### config.mk
export PLATFORM = asap7
export DESIGN_NAME = out_bcd
export DESIGN_NICKNAME = d
export VERILOG_FILES = /design/src/rtl/out_bcd.sv
export SDC_FILE = /design/constraint.sdc
export NUM_CORES = 1
export LEC_CHECK = 0
export ABC_AREA = 0
export BUFFER_PORTS_ARGS = -buffer_cell BUFx4_ASAP7_75t_R
export CAP_MARGIN = 20
export CORE_MARGIN = 2
export CORE_UTILIZATION = 45
export CORNER = BC
export CTS_BUF_LIST = BUFx4_ASAP7_75t_R
export CTS_CLUSTER_DIAMETER = 5
export CTS_CLUSTER_SIZE = 24
export DETAILED_ROUTE_END_ITERATION = 8
export GPL_ROUTABILITY_DRIVEN = 0
export PLACE_DENSITY = 0.66
export SLEW_MARGIN = 5
export SYNTH_ARGS = -nofsm -noshare
export SYNTH_HDL_FRONTEND = slang
export SYNTH_SLANG_ARGS = --single-unit
### constraint.sdc
# times in ps, capacitances in fF
create_clock -name clk_i -period 280 [get_ports clk_i]
set_input_delay 42 -clock clk_i [delete_from_list [all_inputs] [get_ports clk_i]]
set_output_delay 42 -clock clk_i [all_outputs]
set_load 5 [all_outputs]
### src/rtl/out_bcd.sv
// SAP-1 output stage: OUT register, sequential double-dabble binary-to-BCD
// converter (one shift per clock) and a 3-digit active-low 7-segment scanner.
// Optional feature macro: OUT_SIGNED_EN (two's-complement display with "-").
module out_bcd #(
  parameter int unsigned SCAN_DIV = 1024
) (
  input  logic        clk_i,
  input  logic        rstn_i,
  input  logic        ld_i,
  input  logic [7:0]  bus_i,
  output logic [7:0]  out_o,
  output logic [11:0] bcd_o,
  output logic        neg_o,
  output logic        busy_o,
  output logic        valid_o,
  output logic [6:0]  seg_o,
  output logic [2:0]  an_o
);

  localparam int unsigned PW = (SCAN_DIV > 1) ? $clog2(SCAN_DIV) : 1;
  localparam logic [PW-1:0] PrescLast = PW'(SCAN_DIV - 1);

  typedef enum logic [0:0] {StIdle, StShift} state_t;

  state_t        state_q, state_d;
  logic [7:0]    out_q;
  logic [19:0]   sh_q;      // {bcd scratch[11:0], binary[7:0]}
  logic [2:0]    cnt_q;
  logic [11:0]   bcd_q;
  logic          neg_q;
  logic          valid_q;
  logic [PW-1:0] presc_q;
  logic [1:0]    dig_q;

  logic [7:0]    mag;
  logic          sign;
  logic [19:0]   adj;
  logic [19:0]   sh_next;
  logic          last_shift;

  // Magnitude fed into the shifter and the sign latched with the result.
`ifdef OUT_SIGNED_EN
  assign mag  = bus_i[7] ? (~bus_i + 8'd1) : bus_i;
  assign sign = out_q[7];
`else
  assign mag  = bus_i;
  assign sign = 1'b0;
`endif

  // Double-dabble step: add 3 to each BCD nibble >= 5, then shift left.
  always_comb begin
    adj = sh_q;
    for (int i = 0; i < 3; i++) begin
      if (sh_q[8 + 4*i +: 4] >= 4'd5) begin
        adj[8 + 4*i +: 4] = sh_q[8 + 4*i +: 4] + 4'd3;
      end
    end
    sh_next = adj << 1;
  end

  assign last_shift = (state_q == StShift) && (cnt_q == 3'd7);

  // FSM state register.
  always_ff @(posedge clk_i) begin
    if (!rstn_i) begin
      state_q <= StIdle;
    end else begin
      state_q <= state_d;
    end
  end

  // FSM next state: a load always (re)starts a conversion.
  always_comb begin
    state_d = state_q;
    unique case (state_q)
      StIdle: begin
        if (ld_i) state_d = StShift;
      end
      StShift: begin
        if (ld_i) begin
          state_d = StShift;
        end else if (cnt_q == 3'd7) begin
          state_d = StIdle;
        end
      end
      default: state_d = StIdle;
    endcase
  end

  // Datapath: OUT register, shifter and result latch.
  always_ff @(posedge clk_i) begin
    if (!rstn_i) begin
      out_q   <= 8'd0;
      sh_q    <= 20'd0;
      cnt_q   <= 3'd0;
      bcd_q   <= 12'd0;
      neg_q   <= 1'b0;
      valid_q <= 1'b1;
    end else if (ld_i) begin
      out_q   <= bus_i;
      sh_q    <= {12'd0, mag};
      cnt_q   <= 3'd0;
      valid_q <= 1'b0;
    end else if (state_q == StShift) begin
      sh_q  <= sh_next;
      cnt_q <= cnt_q + 3'd1;
      if (last_shift) begin
        bcd_q   <= sh_next[19:8];
        neg_q   <= sign;
        valid_q <= 1'b1;
      end
    end
  end

  // Display scan: prescaler and digit index, free-running.
  always_ff @(posedge clk_i) begin
    if (!rstn_i) begin
      presc_q <= '0;
      dig_q   <= 2'd0;
    end else if (presc_q == PrescLast) begin
      presc_q <= '0;
      dig_q   <= (dig_q == 2'd2) ? 2'd0 : dig_q + 2'd1;
    end else begin
      presc_q <= presc_q + 1'b1;
    end
  end

  logic [3:0] nib;

  // Output decode: digit select and 7-segment pattern, active-low.
  always_comb begin
    an_o = 3'b111;
    nib  = 4'd0;
    unique case (dig_q)
      2'd0: begin an_o = 3'b110; nib = bcd_q[3:0];  end
      2'd1: begin an_o = 3'b101; nib = bcd_q[7:4];  end
      2'd2: begin an_o = 3'b011; nib = bcd_q[11:8]; end
      default: begin an_o = 3'b111; nib = 4'hf; end
    endcase
    case (nib)
      4'd0:    seg_o = 7'b1000000;
      4'd1:    seg_o = 7'b1111001;
      4'd2:    seg_o = 7'b0100100;
      4'd3:    seg_o = 7'b0110000;
      4'd4:    seg_o = 7'b0011001;
      4'd5:    seg_o = 7'b0010010;
      4'd6:    seg_o = 7'b0000010;
      4'd7:    seg_o = 7'b1111000;
      4'd8:    seg_o = 7'b0000000;
      4'd9:    seg_o = 7'b0010000;
      default: seg_o = 7'b1111111;
    endcase
`ifdef OUT_SIGNED_EN
    if ((dig_q == 2'd2) && neg_q && (bcd_q[11:8] == 4'd0)) begin
      seg_o = 7'b0111111;
    end
`endif
  end

  assign out_o   = out_q;
  assign bcd_o   = bcd_q;
  assign neg_o   = neg_q;
  assign busy_o  = (state_q == StShift);
  assign valid_o = valid_q;

endmodule

==> run_results.csv, run 1 <==
group,metric,value,unit
sta,setup_violations,0,
worst_setup_path,crit_fanout,8,
global_routing,grt_overflow,0,
floorplan,die_area,187.3,um^2
place,place_area,47.14,um^2
floorplan,fp.dieH,13.68,um
global_routing,grt_usage,4.787,%
routing,drc,0,
place,hpwl,532.3,um
sta,fin_crit,273.0,ps
global_routing,grt_pass1_vias,2620,
worst_hold_path,holdPathStages,3,
yosys,ys_ff_latch,57,
routing,routed_wl,741,um
worst_setup_path,crit_buf_inv,1,
job,drv_cap,0,
worst_setup_path,arrival,231,ps
yosys,synth.most_common_cell,"DFFHQNx1",
worst_setup_path,path_cells,"AND2x2 > AO21x1 > AO22x2 > NAND3x1 > OA211x2 > OAI21x1 > BUFx4",
cts,cts_made_buffers,9,
worst_setup_path,r2r_slack,65,ps
floorplan,ios,44,
power,p_total,0.6057,mW
power,cellLeakagePower,34.13,nW
worst_setup_path,regToRegStartpoint,"presc_q[0]$_SDFF_PP0_",
sta,fmax,3.662,GHz
floorplan,num_rows,35,
yosys,avgSynthCellArea,0.1245,um^2
yosys,synthArstFlopShare,0,%
cts,hold_buffers,0,
floorplan,core_area,90.83,um^2
cts,cts_tree,"done",
worst_setup_path,crit_family,"compound AO/OA/AOI/OAI gates",
yosys,synth_top_area_share,39.38,%
sta,tns,0,ps
layout,nFillCells,491,
yosys,synth_warnings,1,
floorplan,fp.dieW,13.68,um
worst_hold_path,hp-start,"bus_i[4]",
routing,drt_iter0_markers,85,
layout,syn2layout_area_growth,17.34,%
routing,avgRoutedWirePerCell,1.625,um
worst_setup_path,worstSetupStartpointType,"register",
yosys,synth_nets,350,
power,power_density,12230,nW/um^2
cts,clock_path_buffers,2,
yosys,ys_types,25,
routing,ant_nets,0,
sta,post-route-period-util,97.52,%
global_routing,grt_pass1_wl,1209,um
sta,slew_viol_final,0,
yosys,syn_inst,339,
routing,via_per_inst,6.246,
worst_setup_path,crit_path_max_incr_delay,54,ps
worst_setup_path,worstPathRequired,238,ps
layout,num_antenna_cells,0,
cts,clk_pin_slew_worst_paths,16,ps
layout,final_layout_size_suffix_gt1_share,43.78,%
yosys,synth_area_leaders,"DFFHQNx1 (39%), NAND2x1 (9.1%), OA211x2 (8.3%)",
cts,htree_levels,3,
worst_setup_path,crit_slowest_cell,"DFFHQNx2",
cts,clkSinkCount,57,
worst_setup_path,reg2reg_depth,6,
routing,first_pass_iters,3,
worst_hold_path,hold-path-endpoint,"sh_q[4]$_SDFFE_PN0P_",
layout,stdcell_count,456,
floorplan,initial_core_util,46.47,%
place,io_buffer_count,42,
sta,hold_viol,0,
power,peakVddDrop,4.038,mV
sta,finalClockSkew,2.913,ps
place,post-place-cells,431,
worst_setup_path,worstSetupPathType,"reg -> out",
sta,grt_setup_unrepaired,"true",
run_status,status,"finished, final reports clean",
sta,slew_headroom,74.99,%
worst_setup_path,r2r_end,"dig_q[0]$_SDFFE_PN0P_",
sta,hold_ws,29.15,ps
yosys,ys.flop_type,"DFFHQNx1",
sta,tightest_slew,80.02,ps
yosys,synth_area,42.21,um^2
yosys,yosys-top-cells-count,"DFFHQNx1 (57), NAND2x1 (44), INVx1 (39)",
global_routing,grt_max_degree,46,
yosys,yosysTopAreaCell,"DFFHQNx1",
cts,cts_root_buffer,"BUFx4",
routing,num_vias,2848,
worst_hold_path,min_path_type,"in -> reg",
layout,final_nets,392,
cts,insertion_delay,45,ps
yosys,synth_sequential_area_ratio,39.38,%
layout,fin_area,49.53,um^2
worst_setup_path,cp-end-kind,"output pin",
[routing by layer]
metal / wire [um] / part of all wire [%] / GRT usage, % / vias up
M2: 332 / 45 / 10.94 / 1511
M6: 0 / 0 / 0 / 0
M4: 44 / 5.9 / 2.266 / 32
M5: 22 / 3.0 / 1.581 / 0
M1: - / - / - / 1209
M7: 0 / 0 / 0 / -
M3: 341 / 46 / 8.687 / 96
[flip-flops by register name, indices dropped and copies added, names as in the netlist]
name     flops
valid_o      1
cnt_q        3
presc_q     10
busy_o       1
dig_q        2
sh_q        20
out_o        8
bcd_o       12
[per-stage QoR]
step                      setup slack (ps)  utilization [%]
after floorplan                      49.49                -
after global placement               26.59            51.89
after detailed placement             23.20            51.89
after CTS                            1.505            53.53
after global routing               -0.9455            54.53
final                                6.951            54.53
[worst max-delay path by stage]
stage                               start  endpoint  slack (ps)  depth (start not counted)
floorplan           dig_q[1]$_SDFFE_PN0P_  seg_o[3]          49                          7
global placement    dig_q[1]$_SDFFE_PN0P_  seg_o[0]          27                          6
detailed placement  dig_q[1]$_SDFFE_PN0P_  seg_o[0]          23                          6
CTS                 dig_q[1]$_SDFFE_PN0P_  seg_o[0]           2                          7
global route        dig_q[1]$_SDFFE_PN0P_  seg_o[3]        -0.9                          6
finish              dig_q[1]$_SDFFE_PN0P_  seg_o[3]           7                          7
[worst reg2reg max path: cells and delay by family, from the launching register on]
kind	cells	stage delay, ps
DFF	1	50
and+or+nand+nor	5	144
AOI/OAI and AO/OA	1	17
[timing repair]
item | in CTS | in global routing
pin swaps | 1 | 8
endpoints found under the setup margin | 6 | 4
gates resized for setup | 5 | 1
gates cloned | 0 | 1
setup buffers | 0 | 8
[area by class of cell]
class / count / area, um^2 / area share, %
inverters: 39 / 1.720 / 3.474
well taps: 70 / 2.041 / 4.121
clock inverters: 5 / 0.2916 / 0.5888
flip-flops and latches: 57 / 16.64 / 33.59
clock buffers: 11 / 1.123 / 2.267
tie cells: 1 / 0.04374 / 0.08831
multi-input cells: 219 / 22.26 / 44.95
repair buffers: 54 / 5.409 / 10.92
[kinds of logic after synthesis]
logic type	synth area share, %
compound gates	24.97
xor+xnor	2.660
buf+inv	8.187
flops	39.38
other cells	0.1036
simple gates	24.70
[where the power goes]
group          internal, mW  switching [mW]
logic                0.0346          0.0335
registers             0.317         0.00906
clock network        0.0987           0.113
total                 0.450           0.155
[placed cells by master, fill, tap and decap left out, types with 2 or more instances in the layout]
cell type  netlist  layout
DFFHQNx1        57      56
BUFx4            0      52
NAND2x1         44      44
INVx1           39      38
OA211x2         30      30
AND2x2          25      25
OA21x2          22      22
AO21x1          19      19
AND3x1          17      17
OAI21x1         11      11
BUFx3            0      11
NOR2x1          10      10
OR2x2            7       7
INVx2            0       6
AOI22x1          4       4
OR3x1            4       4
XOR2x2           4       4
AO22x2           0       3
AOI21x1          3       3
XNOR2x2          3       3
NAND3x1          3       3
OR4x1            3       3
AO22x1           4       2
OAI22x1          2       2
No activity file was read; power rests on OpenSTA's default activity.
==> run 2: changes to the inputs <==
--- a/config.mk
+++ b/config.mk
@@ -5,14 +5,14 @@
 export SDC_FILE = /design/constraint.sdc
 export NUM_CORES = 1
 export LEC_CHECK = 0
-export ABC_AREA = 0
+export ABC_AREA = 1
 export BUFFER_PORTS_ARGS = -buffer_cell BUFx4_ASAP7_75t_R
 export CAP_MARGIN = 20
 export CORE_MARGIN = 2
 export CORE_UTILIZATION = 45
 export CORNER = BC
 export CTS_BUF_LIST = BUFx4_ASAP7_75t_R
-export CTS_CLUSTER_DIAMETER = 5
+export CTS_CLUSTER_DIAMETER = 25
 export CTS_CLUSTER_SIZE = 24
 export DETAILED_ROUTE_END_ITERATION = 8
 export GPL_ROUTABILITY_DRIVEN = 0
==> run_results.csv, run 2 <==
group,metric,value,unit
run_status,status,"finished, final reports clean",
place,hpwl,567.5,um
global_routing,grt_pass1_vias,2580,
yosys,synth.most_common_cell,"INVx1",
cts,cts_root_buffer,"BUFx4",
floorplan,initial_core_util,46.91,%
place,io_buffer_count,42,
layout,seqCellArea,16.64,um^2
yosys,yosysTopAreaCell,"DFFHQNx1",
worst_setup_path,cpMostUsedCell,"NAND2x2",
global_routing,grt_max_degree,19,
layout,fin_area,50.96,um^2
cts,clock_path_buffers,2,
worst_hold_path,hp-start,"rstn_i",
floorplan,core_area,91.34,um^2
worst_setup_path,worstPathRequired,238,ps
worst_setup_path,path_cells,"NAND2x2 > NOR2x2 > NOR3x2 > XOR2x2 > NAND2x1 > NAND2x2 > BUFx6f",
sta,slew_viol_final,0,
sta,setup_violations,0,
sta,hold_viol,0,
routing,num_vias,2783,
routing,m4_length,49,um
layout,fin_util,55.79,%
yosys,avgSynthCellArea,0.1264,um^2
worst_setup_path,r2r_end,"bcd_o[0]$_SDFFE_PN0P_",
yosys,synth_area,42.85,um^2
sta,grt_setup_unrepaired,"true",
layout,final_common_cell,"INVx1",
floorplan,fp.dieW,13.76,um
routing,first_pass_iters,2,
yosys,ys_types,31,
sta,fin_crit,273.1,ps
layout,nFillCells,499,
job,drv_cap,0,
worst_setup_path,cp-end-kind,"output pin",
routing,drt_iter0_markers,30,
worst_setup_path,regToRegStartpoint,"busy_o$_SDFF_PN0_",
power,power_density,11870,nW/um^2
layout,num_antenna_cells,0,
cts,hold_buffers,0,
cts,cts_made_buffers,9,
worst_hold_path,min_path_type,"in -> reg",
yosys,synth_top_area_share,38.79,%
sta,tns,0,ps
global_routing,grt_pass1_wl,1226,um
sta,post-route-period-util,97.52,%
sta,setup_ws,6.947,ps
place,post-place-cells,443,
yosys,yosys-top-cells-count,"INVx1 (61), DFFHQNx1 (57), AO21x1 (40)",
yosys,synthArstFlopShare,0,%
routing,route.layer.m2.wl,332,um
cts,htree_levels,3,
yosys,synth_warnings,1,
cts,clkSinkCount,57,
power,peakVddDrop,2.940,mV
worst_setup_path,reg2reg_depth,7,
sta,slew_headroom,78.29,%
layout,top_register,"sh_q",
sta,tightest_slew,69.48,ps
place,place_area,48.54,um^2
floorplan,ios,44,
worst_setup_path,arrival,231,ps
routing,wl_m3,331,um
worst_setup_path,crit_slowest_cell,"DFFHQNx2",
cts,cts_tree,"done",
global_routing,grt_usage,4.889,%
routing,drc,0,
cts,clk_pin_slew_worst_paths,16,ps
routing,avgRoutedWirePerCell,1.579,um
sta,finalClockSkew,2.499,ps
routing,top_layer_used,"M5",
routing,ant_nets,0,
floorplan,num_rows,35,
yosys,ys_ff_latch,57,
routing,routed_wl,739,um
yosys,synth_area_leaders,"DFFHQNx1 (39%), AO21x1 (8.2%), NOR2x1 (7.3%)",
worst_setup_path,worstSetupStartpointType,"register",
worst_setup_path,crit_path_max_incr_delay,56,ps
yosys,synth_nets,350,
layout,final_layout_size_suffix_gt1_share,29.15,%
worst_hold_path,holdPathStages,2,
sta,fmax,3.662,GHz
layout,stdcell_count,468,
yosys,synth_sequential_area_ratio,38.79,%
floorplan,fp.dieH,13.76,um
place,dpl_worst_slack,29.39,ps
worst_setup_path,r2r_slack,73,ps
cts,insertion_delay,45,ps
worst_setup_path,crit_fanout,6,
power,cellLeakagePower,32.57,nW
layout,final_cell_mix,"INVx1 (60), DFFHQNx1 (56), BUFx4 (51), AO21x1 (40), NOR2x1 (36)",
worst_hold_path,hold-path-endpoint,"sh_q[6]$_SDFFE_PN0P_",
layout,multi_input_area,22.45,um^2
floorplan,die_area,189.3,um^2
layout,syn2layout_area_growth,18.92,%
yosys,ys.flop_type,"DFFHQNx1",
routing,via_per_inst,5.947,
layout,largest_reg_flops,20,
yosys,syn_inst,339,
worst_setup_path,worstSetupPathType,"reg -> out",
layout,final_nets,404,
global_routing,grt_overflow,0,
## run 2: final cells by class
type	count	share of cell area [%]
Multi-Input combinational cell	206	44.06
Clock inverter	6	0.8298
Clock buffer	10	2.003
Timing Repair Buffer	55	10.84
Tap cell	70	4.006
Tie cell	1	0.08584
Inverter	63	5.522
Sequential cell	57	32.65
## run 2: routing by layer
layer  track usage (%)  up-vias
M1                   -     1189
M2               11.55     1451
M3               8.594      110
M4               1.845       33
M5               2.056        0
M6                   0        0
M7                   0        -
## run 2: cell families after synthesis
logic type,synth area share (%)
simple gates,24.57
compound gates,23.58
buf+inv,8.847
flops,38.79
xor+xnor,4.117
other cells,0.1021
## run 2: through the flow
step	hold slack [ps]	power, mW
after global routing	21.45	0.6204
after detailed placement	36.64	0.4011
final	23.86	0.6048
after floorplan	35.03	0.3860
after CTS	21.96	0.6086
after global placement	36.13	0.4009
## run 2: how the worst max path moves through the flow
stage	startpoint	to	slack [ps]	cells after the start
finish	dig_q[1]$_SDFFE_PN0P_	seg_o[3]	7	7
global placement	dig_q[1]$_SDFFE_PN0P_	seg_o[3]	32	8
detailed placement	dig_q[1]$_SDFFE_PN0P_	seg_o[3]	29	8
CTS	dig_q[1]$_SDFFE_PN0P_	seg_o[3]	-2	8
global route	dig_q[1]$_SDFFE_PN0P_	seg_o[1]	-2	7
floorplan	dig_q[0]$_SDFFE_PN0P_	seg_o[3]	65	7
## run 2: worst max-delay path: cells and delay by family, from the launching register on
kind,cells,cell delay (ps)
xor+xnor,1,32
flops,1,56
simple gates,5,81
buf+inv,1,14
## run 2: power by group
part | switching (mW) | internal (mW)
Combinational | 0.0365 | 0.0287
Clock | 0.120 | 0.0943
Sequential | 0.00730 | 0.318
## run 2: repair_timing
action | 4_1_cts | 5_1_grt
cloned | 0 | 0
pin swaps | 1 | 6
resized for setup | 3 | 4
setup buffers | 4 | 5
endpoints found under the setup margin | 7 | 6
